This run uses the IHP SG13G2 PDK with a modified .lib file. The gates' delay, capacitance and power values were changed, so the results differ from those of the original IHP SG13G2. The other PDK files (.lef, .gds, wire RC) are unchanged.

==> src/rtl/mips_ctrl_pkg.sv <==
// Shared encodings for the multicycle MIPS control path: FSM states, opcodes,
// and the select codes that the ALU control decoder and datapath muxes consume.
package mips_ctrl_pkg;

    typedef enum logic [3:0] {
        S_FETCH  = 4'd0,
        S_DECODE = 4'd1,
        S_MEMADR = 4'd2,
        S_MEMRD  = 4'd3,
        S_MEMWB  = 4'd4,
        S_MEMWR  = 4'd5,
        S_EXEC   = 4'd6,
        S_ALUWB  = 4'd7,
        S_BEQ    = 4'd8,
        S_IEXEC  = 4'd9,
        S_IWB    = 4'd10,
        S_JUMP   = 4'd11
    } state_t;

    localparam logic [5:0] OP_RTYPE = 6'b000000;
    localparam logic [5:0] OP_LW    = 6'b100011;
    localparam logic [5:0] OP_SW    = 6'b101011;
    localparam logic [5:0] OP_BEQ   = 6'b000100;
    localparam logic [5:0] OP_J     = 6'b000010;
    localparam logic [5:0] OP_ADDI  = 6'b001000;
    localparam logic [5:0] OP_ANDI  = 6'b001100;

    localparam logic [1:0] ALU_OP_ADD   = 2'b00;
    localparam logic [1:0] ALU_OP_SUB   = 2'b01;
    localparam logic [1:0] ALU_OP_FUNCT = 2'b10;
    localparam logic [1:0] ALU_OP_AND   = 2'b11;

    localparam logic [1:0] SRC_B_RT       = 2'b00;
    localparam logic [1:0] SRC_B_FOUR     = 2'b01;
    localparam logic [1:0] SRC_B_IMM      = 2'b10;
    localparam logic [1:0] SRC_B_IMM_SHL2 = 2'b11;

    localparam logic [1:0] PC_SRC_ALU    = 2'b00;
    localparam logic [1:0] PC_SRC_ALUOUT = 2'b01;
    localparam logic [1:0] PC_SRC_JUMP   = 2'b10;

endpackage

==> src/rtl/main_control_fsm.sv <==
// Multicycle main control FSM: sequences fetch/decode/execute/memory/write-back
// and decodes every datapath select and enable from the current state.
module main_control_fsm
    import mips_ctrl_pkg::*;
(
    input  logic       clk,
    input  logic       rst_n,
    input  logic [5:0] opcode,
    input  logic       mem_ready,
    output logic       pc_write,
    output logic       pc_write_cond,
    output logic       iord,
    output logic       mem_read,
    output logic       mem_write,
    output logic       ir_write,
    output logic       mem_to_reg,
    output logic       reg_dst,
    output logic       reg_write,
    output logic       alu_src_a,
    output logic [1:0] alu_src_b,
    output logic [1:0] alu_op,
    output logic [1:0] pc_source,
    output logic       instr_done,
    output logic       illegal_op,
    output logic [3:0] state
);

    // Held as raw bits so the unused encodings 12-15 remain representable.
    logic [3:0] state_q;
    logic [3:0] next_state;

    always_ff @(posedge clk) begin
        if (!rst_n) begin
            state_q <= S_FETCH;
        end else begin
            state_q <= next_state;
        end
    end

    always_comb begin
        next_state = S_FETCH;
        case (state_q)
            S_FETCH:  next_state = mem_ready ? S_DECODE : S_FETCH;
            S_DECODE: begin
                case (opcode)
                    OP_LW, OP_SW:       next_state = S_MEMADR;
                    OP_RTYPE:           next_state = S_EXEC;
                    OP_BEQ:             next_state = S_BEQ;
                    OP_J:               next_state = S_JUMP;
                    OP_ADDI, OP_ANDI:   next_state = S_IEXEC;
                    default:            next_state = S_FETCH;
                endcase
            end
            S_MEMADR: next_state = (opcode == OP_LW) ? S_MEMRD : S_MEMWR;
            S_MEMRD:  next_state = mem_ready ? S_MEMWB : S_MEMRD;
            S_MEMWB:  next_state = S_FETCH;
            S_MEMWR:  next_state = mem_ready ? S_FETCH : S_MEMWR;
            S_EXEC:   next_state = S_ALUWB;
            S_ALUWB:  next_state = S_FETCH;
            S_BEQ:    next_state = S_FETCH;
            S_IEXEC:  next_state = S_IWB;
            S_IWB:    next_state = S_FETCH;
            S_JUMP:   next_state = S_FETCH;
            default:  next_state = S_FETCH;
        endcase
    end

    always_comb begin
        pc_write      = 1'b0;
        pc_write_cond = 1'b0;
        iord          = 1'b0;
        mem_read      = 1'b0;
        mem_write     = 1'b0;
        ir_write      = 1'b0;
        mem_to_reg    = 1'b0;
        reg_dst       = 1'b0;
        reg_write     = 1'b0;
        alu_src_a     = 1'b0;
        alu_src_b     = SRC_B_RT;
        alu_op        = ALU_OP_ADD;
        pc_source     = PC_SRC_ALU;
        instr_done    = 1'b0;
        illegal_op    = 1'b0;
        case (state_q)
            S_FETCH: begin
                // IR and PC load only in the cycle memory delivers the word.
                mem_read  = 1'b1;
                alu_src_b = SRC_B_FOUR;
                ir_write  = mem_ready;
                pc_write  = mem_ready;
            end
            S_DECODE: begin
                alu_src_b = SRC_B_IMM_SHL2;
                case (opcode)
                    OP_RTYPE, OP_LW, OP_SW, OP_BEQ,
                    OP_J, OP_ADDI, OP_ANDI: illegal_op = 1'b0;
                    default:                illegal_op = 1'b1;
                endcase
            end
            S_MEMADR: begin
                alu_src_a = 1'b1;
                alu_src_b = SRC_B_IMM;
            end
            S_MEMRD: begin
                mem_read = 1'b1;
                iord     = 1'b1;
            end
            S_MEMWB: begin
                reg_write  = 1'b1;
                mem_to_reg = 1'b1;
                instr_done = 1'b1;
            end
            S_MEMWR: begin
                mem_write  = 1'b1;
                iord       = 1'b1;
                instr_done = mem_ready;
            end
            S_EXEC: begin
                alu_src_a = 1'b1;
                alu_op    = ALU_OP_FUNCT;
            end
            S_ALUWB: begin
                reg_write  = 1'b1;
                reg_dst    = 1'b1;
                instr_done = 1'b1;
            end
            S_BEQ: begin
                alu_src_a     = 1'b1;
                alu_op        = ALU_OP_SUB;
                pc_write_cond = 1'b1;
                pc_source     = PC_SRC_ALUOUT;
                instr_done    = 1'b1;
            end
            S_IEXEC: begin
                alu_src_a = 1'b1;
                alu_src_b = SRC_B_IMM;
                alu_op    = (opcode == OP_ANDI) ? ALU_OP_AND : ALU_OP_ADD;
            end
            S_IWB: begin
                reg_write  = 1'b1;
                instr_done = 1'b1;
            end
            S_JUMP: begin
                pc_write   = 1'b1;
                pc_source  = PC_SRC_JUMP;
                instr_done = 1'b1;
            end
            default: begin
                alu_src_b = SRC_B_RT;
            end
        endcase
    end

    assign state = state_q;

endmodule

==> config.mk <==
export PLATFORM = ihp-sg13g2
export DESIGN_NAME = main_control_fsm
export DESIGN_NICKNAME = d
export VERILOG_FILES = /design/src/rtl/mips_ctrl_pkg.sv /design/src/rtl/main_control_fsm.sv
export SDC_FILE = /design/constraint.sdc
export NUM_CORES = 1
export LEC_CHECK = 0
export ABC_CLOCK_PERIOD_IN_PS = 1770
export BUFFER_PORTS_ARGS = -buffer_cell sg13g2_buf_2
export CORE_AREA = 18 18 81 84
export DETAILED_ROUTE_END_ITERATION = 10
export DIE_AREA = 0 0 99 102
export LIB_FILES = /design/modified/sg13g2_stdcell_typ_1p20V_25C.lib
export PLACE_DENSITY = 0.5
export SLEW_MARGIN = 30
export SYNTH_ARGS = -nofsm -noshare
export SYNTH_HDL_FRONTEND = slang
export SYNTH_SLANG_ARGS = --single-unit
==> constraint.sdc <==
create_clock -name clk -period 1.77 [get_ports clk]
set_input_delay 0 -clock clk [delete_from_list [all_inputs] [get_ports clk]]
set_output_delay 0 -clock clk [all_outputs]
set_load 0.02 [all_outputs]
==> ihp-sg13g2_excerpts/config.mk <==
# From ihp-sg13g2/config.mk (excerpt)
# The design's config.mk overrides what is set with ?=.
export DONT_USE_CELLS += \
sg13g2_lgcp_1 \
sg13g2_sighold \
sg13g2_slgcp_1 \
sg13g2_dfrbp_2
export IO_PLACER_V ?= Metal2
export IO_PLACER_H ?= Metal3
export CORE_MARGIN ?= 17.5
export PLACE_DENSITY ?= 0.65
export MIN_ROUTING_LAYER    ?= Metal2
export MAX_ROUTING_LAYER    ?= Metal5
==> ihp-sg13g2_excerpts/tech.lef <==
# From ihp-sg13g2/lef/sg13g2_tech.lef (excerpt)
LAYER Metal1
  TYPE ROUTING ;
  DIRECTION HORIZONTAL ;
  PITCH 0.42 ;
  WIDTH 0.16 ;
END Metal1
LAYER Metal2
  TYPE ROUTING ;
  DIRECTION VERTICAL ;
  PITCH 0.48 ;
  WIDTH 0.20 ;
END Metal2
LAYER Metal3
  TYPE ROUTING ;
  DIRECTION HORIZONTAL ;
  PITCH 0.42 ;
  WIDTH 0.20 ;
END Metal3
LAYER Metal4
  TYPE ROUTING ;
  DIRECTION VERTICAL ;
  PITCH 0.48 ;
  WIDTH 0.20 ;
END Metal4
LAYER Metal5
  TYPE ROUTING ;
  DIRECTION HORIZONTAL ;
  PITCH 0.42 ;
  WIDTH 0.20 ;
END Metal5
# From ihp-sg13g2/lef/sg13g2_stdcell.lef (excerpt)
SITE CoreSite
  CLASS CORE ;
  SIZE 0.48 BY 3.78 ;
END CoreSite
==> ihp-sg13g2_excerpts/setRC.tcl <==
# From ihp-sg13g2/setRC.tcl (excerpt)
# kohm/um and pF/um, for estimates until the routed wires are extracted.
set_layer_rc -layer Metal2 -resistance 2.53519E-03 -capacitance 1.69121E-04
set_layer_rc -layer Metal3 -resistance 1.54329E-03 -capacitance 1.82832E-04
set_layer_rc -layer Metal4 -resistance 6.31424E-04 -capacitance 1.66454E-04
set_layer_rc -layer Metal5 -resistance 6.84051E-04 -capacitance 8.57431E-05
set_wire_rc -signal -resistance 2.07259E-03 -capacitance 1.73072E-04
set_wire_rc -clock -resistance 2.48603E-03 -capacitance 1.44812E-04
==> ihp-sg13g2_excerpts/modified/cells.lib <==
/* modified .lib: these are not the original PDK's values */
/* Excerpt of the modified library that the flow read. It holds, for a selection of cell families,
   the type with the most total area after synthesis of the first run. Some cells of the worst setup
   path after layout of the first run are included. Some of that path's arcs have their delay table,
   with only the index points near the path's slews and loads. The other tables are samples, cut to
   their first index points. Other cells, attributes and tables are omitted. */
/* /design/modified/sg13g2_stdcell_typ_1p20V_25C.lib (modified) */
library (sg13g2_stdcell_typ_1p20V_25C) {
  delay_model : table_lookup;
  capacitive_load_unit (1,pf);
  leakage_power_unit : "1pW";
  time_unit : "1ns";
  voltage_unit : "1V";
  nom_voltage : 1.2;
  power_lut_template (POWER_7x7ds1) {
    variable_1 : input_transition_time;
    variable_2 : total_output_net_capacitance;
  }
  lu_table_template (TIMING_DELAY_7x7ds1) {
    variable_1 : input_net_transition;
    variable_2 : total_output_net_capacitance;
  }
  power_lut_template (passive_POWER_7x1ds1) {
    variable_1 : input_transition_time;
  }
  cell (sg13g2_a21oi_1) {
    area : 9.072;
    cell_leakage_power : 101.885;
    pin (Y) {
      direction : "output";
      function : "!((A1*A2)+B1)";
      max_capacitance : 0.3;
      timing () {
        related_pin : "A2";
        timing_sense : negative_unate;
        timing_type : combinational;
        cell_fall (TIMING_DELAY_7x7ds1) {
          index_1 ("0.0186, 0.0966");
          index_2 ("0.001, 0.0234");
          values ( \
            "0.0446009, 0.141008", \
            "0.0739757, 0.179095" \
          );
        }
      }
      internal_power () {
        related_pin : "B1";
        rise_power (POWER_7x7ds1) {
          index_1 ("0.0186, 0.0966");
          index_2 ("0.001, 0.0234");
          values ( \
            "0.0019843, 0.00238021", \
            "0.00193171, 0.00216001" \
          );
        }
      }
    }
    pin (A1) {
      direction : "input";
      capacitance : 0.00322489;
      rise_capacitance : 0.00319493;
      fall_capacitance : 0.00325485;
    }
    pin (A2) {
      direction : "input";
      capacitance : 0.00326295;
      rise_capacitance : 0.00331253;
      fall_capacitance : 0.00321338;
    }
    pin (B1) {
      direction : "input";
      capacitance : 0.00307977;
      rise_capacitance : 0.00315522;
      fall_capacitance : 0.00300434;
    }
  }
  cell (sg13g2_and3_1) {
    area : 12.7008;
    cell_leakage_power : 136.396;
    pin (X) {
      direction : "output";
      function : "(A*B*C)";
      max_capacitance : 0.3;
      timing () {
        related_pin : "A";
        timing_sense : positive_unate;
        timing_type : combinational;
        cell_rise (TIMING_DELAY_7x7ds1) {
          index_1 ("0.0186, 0.0966");
          index_2 ("0.001, 0.0234");
          values ( \
            "0.0503442, 0.0926845", \
            "0.068152, 0.110778" \
          );
        }
      }
    }
    pin (A) {
      direction : "input";
      capacitance : 0.00311894;
      rise_capacitance : 0.00311018;
      fall_capacitance : 0.00312768;
    }
    pin (B) {
      direction : "input";
      capacitance : 0.00309272;
      rise_capacitance : 0.00314453;
      fall_capacitance : 0.00304092;
    }
    pin (C) {
      direction : "input";
      capacitance : 0.00310265;
      rise_capacitance : 0.00316923;
      fall_capacitance : 0.00303607;
    }
  }
  cell (sg13g2_buf_1) {
    area : 7.2576;
    pin (X) {
      direction : "output";
      function : "A";
      max_capacitance : 0.3;
      timing () {
        related_pin : "A";
        timing_sense : positive_unate;
        timing_type : combinational;
        cell_rise (TIMING_DELAY_7x7ds1) {
          index_1 ("0.0186, 0.0966");
          index_2 ("0.001, 0.0234, 0.039");
          values ( \
            "0.0313116, 0.0726485, 0.100101", \
            "0.0522738, 0.0940136, 0.121511" \
          );
        }
      }
    }
    pin (A) {
      direction : "input";
      capacitance : 0.00226339;
      rise_capacitance : 0.00229273;
      fall_capacitance : 0.00223405;
    }
  }
  cell (sg13g2_buf_8) {
    area : 23.5872;
    cell_leakage_power : 477.956;
    pin (X) {
      direction : "output";
      function : "A";
      max_capacitance : 2.4;
      internal_power () {
        related_pin : "A";
        rise_power (POWER_7x7ds1) {
          index_1 ("0.0186, 0.0966, 0.174");
          index_2 ("0.001, 0.1872, 0.312");
          values ( \
            "0.0387513, 0.0431832, 0.0434074", \
            "0.037988, 0.0410547, 0.0421151", \
            "0.038465, 0.0404128, 0.040655" \
          );
        }
      }
    }
    pin (A) {
      direction : "input";
      capacitance : 0.00856578;
      rise_capacitance : 0.00870885;
      fall_capacitance : 0.00842272;
    }
  }
  cell (sg13g2_dfrbpq_1) {
    area : 48.9888;
    cell_leakage_power : 581.988;
    pin (Q) {
      direction : "output";
      function : "IQ";
      max_capacitance : 0.3;
      timing () {
        related_pin : "CLK";
        timing_sense : non_unate;
        timing_type : rising_edge;
        cell_rise (TIMING_DELAY_7x7ds1) {
          index_1 ("0.0186, 0.0966");
          index_2 ("0.001, 0.0234, 0.039");
          values ( \
            "0.0953503, 0.135149, 0.161572", \
            "0.118269, 0.158418, 0.184912" \
          );
        }
      }
    }
    pin (CLK) {
      direction : "input";
      capacitance : 0.0026035;
      rise_capacitance : 0.00279119;
      fall_capacitance : 0.00238453;
      internal_power () {
        rise_power (passive_POWER_7x1ds1) {
          index_1 ("0.0186, 0.0966");
          values ( \
            "0.00839557, 0.00810198" \
          );
        }
      }
    }
    pin (D) {
      direction : "input";
      capacitance : 0.00133444;
      rise_capacitance : 0.00132496;
      fall_capacitance : 0.00134394;
    }
    pin (RESET_B) {
      direction : "input";
      capacitance : 0.00478146;
      rise_capacitance : 0.00479079;
      fall_capacitance : 0.00477368;
    }
    ff (IQ,IQN) {
      clear : "RESET_B'";
      clocked_on : "CLK";
      next_state : "D";
    }
  }
  cell (sg13g2_inv_2) {
    area : 7.2576;
    cell_leakage_power : 163.743;
    pin (Y) {
      direction : "output";
      function : "!(A)";
      max_capacitance : 0.6;
      timing () {
        related_pin : "A";
        timing_sense : negative_unate;
        timing_type : combinational;
        cell_fall (TIMING_DELAY_7x7ds1) {
          index_1 ("0.0186, 0.0966");
          index_2 ("0.001, 0.0468, 0.078");
          values ( \
            "0.0148804, 0.0616335, 0.0912942", \
            "0.0294276, 0.100834, 0.133334" \
          );
        }
      }
    }
    pin (A) {
      direction : "input";
      capacitance : 0.00516414;
      rise_capacitance : 0.00525652;
      fall_capacitance : 0.00507175;
    }
  }
  cell (sg13g2_mux2_2) {
    area : 19.9584;
    cell_leakage_power : 321.664;
    pin (X) {
      direction : "output";
      function : "(!S*A0)+(S*A1)";
      max_capacitance : 0.6;
      timing () {
        related_pin : "A0";
        timing_sense : positive_unate;
        timing_type : combinational;
        cell_rise (TIMING_DELAY_7x7ds1) {
          index_1 ("0.0186, 0.0966, 0.174");
          index_2 ("0.001, 0.0468");
          values ( \
            "0.0828105, 0.154341", \
            "0.117474, 0.189416", \
            "0.142656, 0.216109" \
          );
        }
      }
    }
    pin (A0) {
      direction : "input";
      capacitance : 0.00274436;
      rise_capacitance : 0.00278343;
      fall_capacitance : 0.00270527;
    }
    pin (A1) {
      direction : "input";
      capacitance : 0.00284652;
      rise_capacitance : 0.00288573;
      fall_capacitance : 0.0028073;
    }
    pin (S) {
      direction : "input";
      capacitance : 0.00499176;
      rise_capacitance : 0.00503771;
      fall_capacitance : 0.00494579;
    }
  }
  cell (sg13g2_nand2_1) {
    area : 7.2576;
    cell_leakage_power : 86.1203;
    pin (Y) {
      direction : "output";
      function : "!(A*B)";
      max_capacitance : 0.3;
    }
    pin (A) {
      direction : "input";
      capacitance : 0.00288593;
      rise_capacitance : 0.00292764;
      fall_capacitance : 0.00284422;
    }
    pin (B) {
      direction : "input";
      capacitance : 0.00297812;
      rise_capacitance : 0.00309603;
      fall_capacitance : 0.0028602;
    }
  }
  cell (sg13g2_nand2_2) {
    area : 10.8864;
    pin (Y) {
      direction : "output";
      function : "!(A*B)";
      max_capacitance : 0.6;
      timing () {
        related_pin : "B";
        timing_sense : negative_unate;
        timing_type : combinational;
        cell_rise (TIMING_DELAY_7x7ds1) {
          index_1 ("0.0186, 0.0966");
          index_2 ("0.001, 0.0468, 0.078");
          values ( \
            "0.0191979, 0.0704533, 0.104352", \
            "0.0380427, 0.104133, 0.139066" \
          );
        }
      }
    }
    pin (A) {
      direction : "input";
      capacitance : 0.00559162;
      rise_capacitance : 0.00568422;
      fall_capacitance : 0.00549903;
    }
    pin (B) {
      direction : "input";
      capacitance : 0.00571313;
      rise_capacitance : 0.00595231;
      fall_capacitance : 0.00547395;
    }
  }
  cell (sg13g2_nor3_1) {
    area : 9.072;
    cell_leakage_power : 87.4774;
    pin (Y) {
      direction : "output";
      function : "!(A+B+C)";
      max_capacitance : 0.3;
      timing () {
        related_pin : "A";
        timing_sense : negative_unate;
        timing_type : combinational;
        cell_rise (TIMING_DELAY_7x7ds1) {
          index_1 ("0.0186, 0.0966, 0.174");
          index_2 ("0.001, 0.0234, 0.039");
          values ( \
            "0.0575749, 0.206702, 0.309107", \
            "0.076755, 0.227238, 0.329964", \
            "0.0884033, 0.243512, 0.346399" \
          );
        }
      }
    }
    pin (A) {
      direction : "input";
      capacitance : 0.00346263;
      rise_capacitance : 0.00341565;
      fall_capacitance : 0.00350959;
    }
    pin (B) {
      direction : "input";
      capacitance : 0.0034756;
      rise_capacitance : 0.00346455;
      fall_capacitance : 0.00348666;
    }
    pin (C) {
      direction : "input";
      capacitance : 0.00333357;
      rise_capacitance : 0.00342261;
      fall_capacitance : 0.00324454;
    }
  }
  cell (sg13g2_o21ai_1) {
    area : 9.072;
    cell_leakage_power : 113.976;
    pin (Y) {
      direction : "output";
      function : "!((A1+A2)*B1)";
      max_capacitance : 0.3;
      timing () {
        related_pin : "A1";
        timing_sense : negative_unate;
        timing_type : combinational;
        cell_rise (TIMING_DELAY_7x7ds1) {
          index_1 ("0.0186, 0.0966, 0.174");
          index_2 ("0.001, 0.0234");
          values ( \
            "0.0401049, 0.134176", \
            "0.057209, 0.153619", \
            "0.0683304, 0.170259" \
          );
        }
      }
    }
    pin (A1) {
      direction : "input";
      capacitance : 0.00313554;
      rise_capacitance : 0.00322169;
      fall_capacitance : 0.0030494;
    }
    pin (A2) {
      direction : "input";
      capacitance : 0.00310676;
      rise_capacitance : 0.00328061;
      fall_capacitance : 0.0029329;
    }
    pin (B1) {
      direction : "input";
      capacitance : 0.00298496;
      rise_capacitance : 0.00306865;
      fall_capacitance : 0.00290127;
    }
  }
  cell (sg13g2_or2_1) {
    area : 9.072;
    cell_leakage_power : 109.15;
    pin (X) {
      direction : "output";
      function : "(A+B)";
      max_capacitance : 0.3;
      timing () {
        related_pin : "A";
        timing_sense : positive_unate;
        timing_type : combinational;
        cell_rise (TIMING_DELAY_7x7ds1) {
          index_1 ("0.0186, 0.0966");
          index_2 ("0.001, 0.0234");
          values ( \
            "0.0535484, 0.116224", \
            "0.0888539, 0.152027" \
          );
        }
      }
    }
    pin (A) {
      direction : "input";
      capacitance : 0.00224656;
      rise_capacitance : 0.00223796;
      fall_capacitance : 0.00225515;
    }
    pin (B) {
      direction : "input";
      capacitance : 0.00209038;
      rise_capacitance : 0.00213755;
      fall_capacitance : 0.0020432;
    }
  }
  cell (sg13g2_tiehi) {
    area : 7.2576;
    cell_leakage_power : 70.26;
    pin (L_HI) {
      direction : "output";
      function : "1";
    }
  }
  cell (sg13g2_xnor2_1) {
    area : 14.5152;
    cell_leakage_power : 157.761;
    pin (Y) {
      direction : "output";
      function : "!(A^B)";
      max_capacitance : 0.3;
      timing () {
        related_pin : "A";
        timing_sense : non_unate;
        timing_type : combinational;
        cell_rise (TIMING_DELAY_7x7ds1) {
          index_1 ("0.0186, 0.0966");
          index_2 ("0.001, 0.0234, 0.039");
          values ( \
            "0.0337256, 0.115577, 0.171335", \
            "0.0508014, 0.135521, 0.191505" \
          );
        }
      }
    }
    pin (A) {
      direction : "input";
      capacitance : 0.0069148;
      rise_capacitance : 0.00695563;
      fall_capacitance : 0.00687398;
    }
    pin (B) {
      direction : "input";
      capacitance : 0.00625862;
      rise_capacitance : 0.00628482;
      fall_capacitance : 0.00623242;
    }
  }
}
# results with the modified .lib
* Yosys cells after proc, flatten, opt, wreduce, memory -nomap -nowiden
Cells that the tools add are included.
** Word-level totals
- Bits in registers :: 4
- Input bits :: 9
- Logic and storage cells :: 52
** Operators by class
- Equal/unequal tests :: 17
- Mux-type cells :: 23
- Reductions and logical operators :: 11
** Operators by type and width (count)
- case mux 4 bit (7 select lines) :: 1
- case mux 4 bit (5 select lines) :: 1
- == test 4 x 3 -> 1 bit (second input constant) :: 4
- == test 4 bit (second input constant) :: 4
- == test 6 x 4 -> 1 bit (second input constant) :: 2
- == test 6 bit (second input constant) :: 2
- 2-to-1 mux 1 bit :: 12
- case mux 2 bit (3 select lines) :: 2
- OR reduction 2 bit :: 5
- 2-to-1 mux 3 bit :: 3
- == test 4 x 2 -> 1 bit (second input constant) :: 2
- OR reduction 7 bit :: 1
- == test 6 x 2 -> 1 bit (second input constant) :: 1
- == test 6 x 3 -> 1 bit (second input constant) :: 1
- logical NOT 6 bit :: 1
- OR reduction 5 bit :: 1
- == test 4 x 1 -> 1 bit (second input constant) :: 1
- logical NOT 4 bit :: 1
- case mux 1 bit (2 select lines) :: 2
- case mux 2 bit (2 select lines) :: 1
- OR reduction 4 bit :: 1
- OR reduction 3 bit :: 1
- 2-to-1 mux 2 bit :: 1

* Longest topological paths before layout
Gate-level depths: netlist of the first run.
- Depth in word-level cells :: 4
- Mapped depth :: 6

* Worst setup path after synthesis of the first run
OpenSTA, ideal clock, no wires.
- Path kind :: reg-to-reg
- From :: reg state_q[0] (netlist: state[0])
- To :: reg state_q[2] (netlist: state[2])
- Setup time :: 0.075 ns
- Data arrival time :: 0.528 ns
- Slack :: 1.167 ns
- Stages on the path, launching flop included :: 6
- Path buffers :: 1
- Period minus slack after synthesis :: 0.603 ns
- Path through :: dfrbpq_1 > buf_8 > mux2_1 > a22oi_1 > or2_1 > a21oi_1
** Between the ends
- Cells in the longest elaborated chain, start to end :: 2
- Elaborated cells on any way between the ends :: 8
** RTL lines
- start: declaration :: RTL line main_control_fsm.sv:29 : logic [3:0] state_q;
- start signal: assignment :: RTL line main_control_fsm.sv:36 : state_q <= next_state;
- == test 4 bit, or another cell as far along :: RTL line main_control_fsm.sv:42 : case (state_q)
- case mux 4 bit (7 select lines) * :: RTL line main_control_fsm.sv:42
Mark *: on every way between the ends. The rest lies on a longest branch, timed or not.
A chain may end at the register's enable or synchronous reset.

* Worst setup path after layout of the first run
- From :: reg state_q[0] (netlist: state[0])
- To :: out instr_done
** Between the ends
- Cells in the longest elaborated chain, start to end :: 3
- Elaborated cells on any way between the ends :: 8
** RTL lines
- == test 4 bit or == test 4 x 3 -> 1 bit (tied branches) :: RTL line main_control_fsm.sv:84 : case (state_q)
- OR reduction 5 bit (no line)
- case mux 1 bit (2 select lines) * :: RTL line main_control_fsm.sv:84
- end: declaration :: RTL line main_control_fsm.sv:23 : output logic instr_done,
Marked as above.

* Cells and area after synthesis of the first run, for the excerpt's cell types
** Cells by type
- dfrbpq_1 :: count 4, total area 196.0 um2
- a21oi_1 :: count 8, total area 72.6 um2
- buf_8 :: count 3, total area 70.8 um2
- nand2_1 :: count 8, total area 58.1 um2
- nor3_1 :: count 6, total area 54.4 um2
- o21ai_1 :: count 6, total area 54.4 um2
- and3_1 :: count 4, total area 50.8 um2
- or2_1 :: count 5, total area 45.4 um2
- xnor2_1 :: count 2, total area 29.0 um2
- mux2_2 :: count 1, total area 20.0 um2
- nand2_2 :: count 1, total area 10.9 um2
- buf_1 :: count 1, total area 7.3 um2
- inv_2 :: count 1, total area 7.3 um2
- tiehi :: count 1, total area 7.3 um2
- other types (18) :: count 34, total area 357.4 um2
- all cells :: count 85, total area 1041.4 um2

* Slew, load and delay along the final worst setup path of the first run
Loads are pin plus wire capacitance. Wire resistance can move a delay away from a plain table lookup.
** Launch
- Path kind :: reg-to-output
- Launch clock arrival :: 0.0832 ns
** Arc by arc
- dfrbpq_1 :: timing arc CLK->Q, transitions rise->rise, input wire delay 0.0000 ns, slew at the input 0.0212 ns, fanout 5, load 0.0208 pF, cell delay 0.1311 ns
- buf_1 :: timing arc A->X, transitions rise->rise, input wire delay 0.0002 ns, slew at the input 0.0558 ns, fanout 7, load 0.0358 pF, cell delay 0.1044 ns
- inv_2 :: timing arc A->Y, transitions rise->fall, input wire delay 0.0002 ns, slew at the input 0.0953 ns, fanout 6, load 0.0251 pF, cell delay 0.0664 ns
- nand2_2 :: timing arc B->Y, transitions fall->rise, input wire delay 0.0002 ns, slew at the input 0.0504 ns, fanout 4, load 0.0158 pF, cell delay 0.0453 ns
- a21oi_1 :: timing arc A2->Y, transitions rise->fall, input wire delay 0.0002 ns, slew at the input 0.0381 ns, fanout 2, load 0.0092 pF, cell delay 0.0878 ns
- a221oi_1 :: timing arc C1->Y, transitions fall->rise, input wire delay 0.0000 ns, slew at the input 0.0813 ns, fanout 1, load 0.0042 pF, cell delay 0.1105 ns
- buf_2 :: timing arc A->X, transitions rise->rise, input wire delay 0.0000 ns, slew at the input 0.1236 ns, fanout 1, load 0.0236 pF, cell delay 0.0864 ns
** End of the path
- Data arrival time :: 0.7162 ns
- Required time :: 1.7700 ns
- Slack :: 1.0538 ns

# results with the modified .lib
==> results of run 1 <==
-- metal layers --
layer | GRT usage | vias up
Metal1 | - | 368
Metal2 | 0.1086 | 303
Metal3 | 0.05500 | 8
Metal4 | 0 | 0
Metal5 | 0 | -
-- cell usage after synthesis --
master | instances | share of area
a21oi_1 | 8 | 0.070
nand2_1 | 8 | 0.056
nor2_1 | 7 | 0.049
nor3_1 | 6 | 0.052
o21ai_1 | 6 | 0.052
nand3_1 | 5 | 0.044
or2_1 | 5 | 0.044
and3_1 | 4 | 0.049
dfrbpq_1 | 4 | 0.19
nor2b_1 | 4 | 0.035
buf_8 | 3 | 0.068
a22oi_1 | 2 | 0.021
nand2b_1 | 2 | 0.017
or3_1 | 2 | 0.024
xnor2_1 | 2 | 0.028
a21o_1 | 1 | 0.012
a221oi_1 | 1 | 0.014
and2_1 | 1 | 0.0087
buf_1 | 1 | 0.0070
buf_4 | 1 | 0.014
inv_1 | 1 | 0.0052
inv_2 | 1 | 0.0070
mux2_1 | 1 | 0.017
mux2_2 | 1 | 0.019
nand2_2 | 1 | 0.010
nand2b_2 | 1 | 0.014
nor2b_2 | 1 | 0.012
nor4_1 | 1 | 0.010
nor4_2 | 1 | 0.021
or2_2 | 1 | 0.010
or4_1 | 1 | 0.014
tiehi | 1 | 0.0070
-- kinds of logic after synthesis --
family          Yosys count
compound gates           18
simple gates             51
xor+xnor                  2
flops                     4
buf+inv                   7
mux                       2
other cells               1
-- critical path, stage by stage, from the launching register on --
cell,delay [ns]
dfrbpq_1,0.13
buf_1,0.10
inv_2,0.07
nand2_2,0.05
a21oi_1,0.09
a221oi_1,0.11
buf_2,0.09
-- worst max-delay path by stage --
stage	startpoint	slack [ns]	cells past startpoint	to
floorplan	state[0]	1.17	5	state[2]
global placement	state[0]	1.06	5	state[2]
detailed placement	state[0]	1.05	5	state[2]
CTS	state[0]	1.04	6	instr_done
global route	state[0]	0.97	6	instr_done
finish	state[0]	1.05	6	instr_done
-- through the flow --
step	util	total power [mW]	cell area (um2)
global placement	0.3208	0.1555	1286
global route	0.3276	0.2281	1314
finish	0.3276	0.2140	1314
detailed placement	0.3208	0.1563	1286
CTS	0.3276	0.2153	1314
floorplan	-	0.1339	1063
-- final cells by class --
class / count / area [um2]
fillers: 299 / 2696
multi-input cells: 73 / 733.0
clock buffers: 3 / 27.22
flip-flops and latches: 4 / 196.0
inverters: 2 / 12.70
tie cells: 4 / 29.03
repair buffers: 36 / 315.7
-- power by group through the flow --
stage	clock network (mW)	logic [mW]	registers, mW
floorplan	0	0.0363	0.0976
global placement	0	0.0586	0.0969
detailed placement	0	0.0594	0.0970
CTS	0.0594	0.0595	0.0964
global route	0.0662	0.0652	0.0967
finish	0.0584	0.0591	0.0965
==> reports/results.ini, run 1 <==
[grt]
gr-usage-all-layers=0.03953
antenna_found_initial=0
grt_first_pass_wirelength_um=4399
grt_max_degree=9
grt-ovfl-total=0
grt_pass1_vias=687

[synthesis]
syn_inst=85
synth_area_um2=1041
synth.yosys.seq_area_share=0.1882
yosys.area_share.simple=0.4704
ys_types=32
synth.mux.area_fraction=0.03659
syn_area_per_cell_um2=12.25
synth-seq-cells=4
synth_comb_area_leader=simple AND/OR/NAND/NOR gates
synth_xor_area_frac=0.02788
synth-compound-area-share=0.1689
ys_warn_count=1

[timing]
max-slew-margin-rel=0.9354
holdWs_ns=0.009676
min_period_ns=0.7162
rsz0062_at_grt=no
setup_ws_ns=1.054
finalCritPeriodShare=0.4046
fin_skew_ns=0.003133
fanout_violations=0
fmax_ghz=1.396
slew_viol_final=0
worst_pin_slew_ns=0.1620
finalHoldViolCount=0
tns_ns=0
setup-violations-final=0

[power]
power.density_nw_per_um2=162.9
p_leak_nw=198.2
swShare=0.2788
p_comb_frac=0.276
p_clk_frac=0.273
p_sw_mw=0.05965
seqPwrFrac=0.451
intPower_mw=0.1541
vdd.ir_drop.worst_v=0.003587

[route]
metal2_length_um=1606
antenna_left=0
totalWireLength_um=2848
route.detailed.drc=0
drtIter0Drc=45
wl_metal3_um=1212
vias_per_cell=5.566
post_drt_wl_per_cell_um=23.34
top_layer=Metal4
first_pass_iters=4
num_vias=679
wl_metal4_um=28

[clock_tree]
cts_resized=0
path_clk_slew_ns=0.02
clk_latency_ns=0.08
holdBufCountCts=0
clock-sinks=4
postCtsSetupBuffers=0
cts.path.max_buffers=2
cts-root-buf=buf_2
cts_made_buffers=3
cts_tree=built
cts_htree_levels=1

[final_layout]
drive_gt1_frac=0.3279
largest_reg_flops=4
antenna_cells=0
instances_no_fill=122
final_cell_mix=buf_2, nand2_1, a21oi_1
area_delta_synth_final_pct=26.13
final_common_cell=buf_2
nNetsFinal=133

[place]
gp_congestion=0.5102
dp_hpwl_um=2441
placedCellCount=119
pre_cts_ws_ns=1.054
numPortBuffers=30

[floorplan]
fp.dieArea_um2=10100
die_y_um=102
tap_cells=0
io_pins=31
fp.dieW_um=99
core_um2=4010
core.rowCount=17
initial_utilization=0.2597

[status]
status=complete, no violations

[critical_path]
r2r_cells=5
r2r-end=state[2]
cp_data_required_time_ns=1.77
crit_path_max_fanout=7
crit_type=reg -> out
arrival_ns=0.72
cp-end-kind=output pin
rrSetupSlack_ns=1.06
reg2reg_from=state[0]
cp-start-kind=flip-flop

[min_path]
hold_end=state[3]
hold_start=rst_n
min_path_type=in -> reg
holdPathStages=2

[run]
max-cap-violations=0

No activity file was read; power rests on OpenSTA's default activity.
==> run 2: changes to the inputs <==
--- a/config.mk
+++ b/config.mk
@@ -5,13 +5,14 @@
 export SDC_FILE = /design/constraint.sdc
 export NUM_CORES = 1
 export LEC_CHECK = 0
-export ABC_CLOCK_PERIOD_IN_PS = 1770
+export ABC_AREA = 1
+export ABC_CLOCK_PERIOD_IN_PS = 800
 export BUFFER_PORTS_ARGS = -buffer_cell sg13g2_buf_2
 export CORE_AREA = 18 18 81 84
 export DETAILED_ROUTE_END_ITERATION = 10
 export DIE_AREA = 0 0 99 102
 export LIB_FILES = /design/modified/sg13g2_stdcell_typ_1p20V_25C.lib
-export PLACE_DENSITY = 0.5
+export PLACE_DENSITY = 0.49
 export SLEW_MARGIN = 30
 export SYNTH_ARGS = -nofsm -noshare
 export SYNTH_HDL_FRONTEND = slang
==> constraint.sdc (replaced) <==
create_clock -name clk -period 0.8 [get_ports clk]
set_input_delay 0 -clock clk [delete_from_list [all_inputs] [get_ports clk]]
set_output_delay 0 -clock clk [all_outputs]
set_load 0.02 [all_outputs]
# results with the modified .lib
==> reports/results.ini, run 2 <==
[timing]
setup-violations-final=0
finalCritPeriodShare=0.8417
rsz0062_at_grt=no
max-slew-margin-rel=0.9517
fanout_violations=0
finalHoldViolCount=0
worst_pin_slew_ns=0.1212
min_period_ns=0.6734
slew_viol_final=0
fin_skew_ns=0.0002946
setup_ws_ns=0.1266
fmax_ghz=1.485
tns_ns=0

[floorplan]
die_y_um=102
core.rowCount=17
fp.dieW_um=99
io_pins=31
tap_cells=0
core_um2=4010
initial_utilization=0.2579
fp.dieArea_um2=10100

[clock_tree]
cts_htree_levels=1
cts_made_buffers=3
clock-sinks=4
path_clk_slew_ns=0.02
cts_tree=built
clk_latency_ns=0.08
cts-root-buf=buf_2
cts.path.max_buffers=2
holdBufCountCts=0
cts_resized=0
postCtsSetupBuffers=0

[critical_path]
max_stage_delay_ns=0.15
cp-end-kind=output pin
path_cells=nor2_2, inv_2, nor2_2, nand3_1, nor3_1, buf_2
crit_type=reg -> out
cp_slowest_cell=dfrbpq_1
cp_data_required_time_ns=0.80
r2r_cells=6
arrival_ns=0.67
crit_path_max_fanout=6
cp-start-kind=flip-flop
rrSetupSlack_ns=0.16
crit_top_cell=nor2_2
critPathTopFamily=simple AND/OR/NAND/NOR gates
crit_buf_inv=2
reg2reg_from=state[3]
r2r-end=state[0]

[synthesis]
synth_top_area_cell=dfrbpq_1
synth.area.top_cells=dfrbpq_1, nor2_1, nand2_1
yosysMostFrequentCell=nor2_1
synth_top_area_share=0.1895
ys_warn_count=1
synth_ff_type=dfrbpq_1
ys_types=21
synth-seq-cells=4
syn_inst=104
yosys-top-cells-count=nor2_1, nand2_1, inv_1
synth.yosys.seq_area_share=0.1895
synth_area_um2=1034
syn_area_per_cell_um2=9.944

[grt]
grt_max_degree=8
grt-ovfl-total=0
grt_pass1_vias=745
gr-usage-all-layers=0.03974
metal2_usage=0.09779
grt.metal3_usage=0.06429
grt_first_pass_wirelength_um=4579
top_usage_layer=Metal2
antenna_found_initial=0
grt_use_metal4=0

[place]
dp_hpwl_um=2477
placedCellCount=136
pre_cts_ws_ns=0.1691
numPortBuffers=30
gp_congestion=0.4793
dpl-instance-area_um2=1321

[route]
totalWireLength_um=2785
num_vias=714
route.detailed.drc=0
post_drt_wl_per_cell_um=20.04
drtIter0Drc=57
first_pass_iters=4
vias_per_cell=5.137
antenna_left=0

[final_layout]
drive_gt1_frac=0.3813
final_cell_mix=buf_2, nor2_1, nand2_1
antenna_cells=0
area_delta_synth_final_pct=30.35
design_area_um2=1348
nNetsFinal=150
largest_reg_flops=4
final_common_cell=buf_2
instances_no_fill=139

[status]
status=complete, no violations

[min_path]
hold_end=state[3]
min_path_type=in -> reg
holdPathStages=3
hold_start=rst_n

[power]
power.density_nw_per_um2=338.6
p_leak_nw=198.4
vdd.ir_drop.worst_v=0.002564

[run]
max-cap-violations=0

-- run 2: kinds of logic (layout without fill, tap and decap cells) --
kind of cell,count (synthesis),after routing,share of synthesized area
AOI/OAI and AO/OA,9,9,0.07895
DFF,4,4,0.1895
buffers and inverters,19,51,0.1281
other,1,4,0.007018
and+or+nand+nor,71,71,0.5965
-- run 2: stage by stage --
stage	utilization	hold slack [ns]	power [mW]
6_report	0.3362	0.03159	0.4565
2_1_floorplan	-	0.06205	0.2832
3_3_place_gp	0.3294	0.1139	0.3396
3_5_place_dp	0.3294	0.1144	0.3395
4_1_cts	0.3362	0.03300	0.4606
5_1_grt	0.3362	0.03382	0.4855
-- run 2: worst min-delay path: cells and delay by family --
kind          cells  cell delay [ns]
buf+inv           1             0.04
simple gates      2             0.05
-- run 2: per-layer routing --
| metal | share of wire | wire length, um |
|---|---|---|
| Metal2 | 0.49 | 1373 |
| Metal5 | 0 | 0 |
| Metal4 | 0.013 | 36 |
| Metal3 | 0.49 | 1375 |
-- run 2: where the power goes --
group          internal, mW  switching (mW)  total [mW]
logic                0.0454          0.0765       0.122
registers             0.210         0.00451       0.215
clock network        0.0767          0.0427       0.120
total                 0.333           0.124       0.457
-- run 2: worst max-delay path by stage --
stage,start,endpoint,slack [ns],cells past startpoint
2_1_floorplan,state[2],state[2],0.20,8
3_3_place_gp,state[3],state[0],0.16,6
3_5_place_dp,state[3],state[0],0.17,6
4_1_cts,state[0],alu_op[0],0.11,7
5_1_grt,state[0],alu_op[0],0.02,7
6_report,state[3],illegal_op,0.13,6
-- run 2: cell type report --
type,instances,area [um2]
sequential,4,196.0
clock buffer,3,27.22
timing repair buffer,30,272.2
multi-input combinational,80,698.5
tie,4,29.03
inverter,18,125.2
fill,298,2662
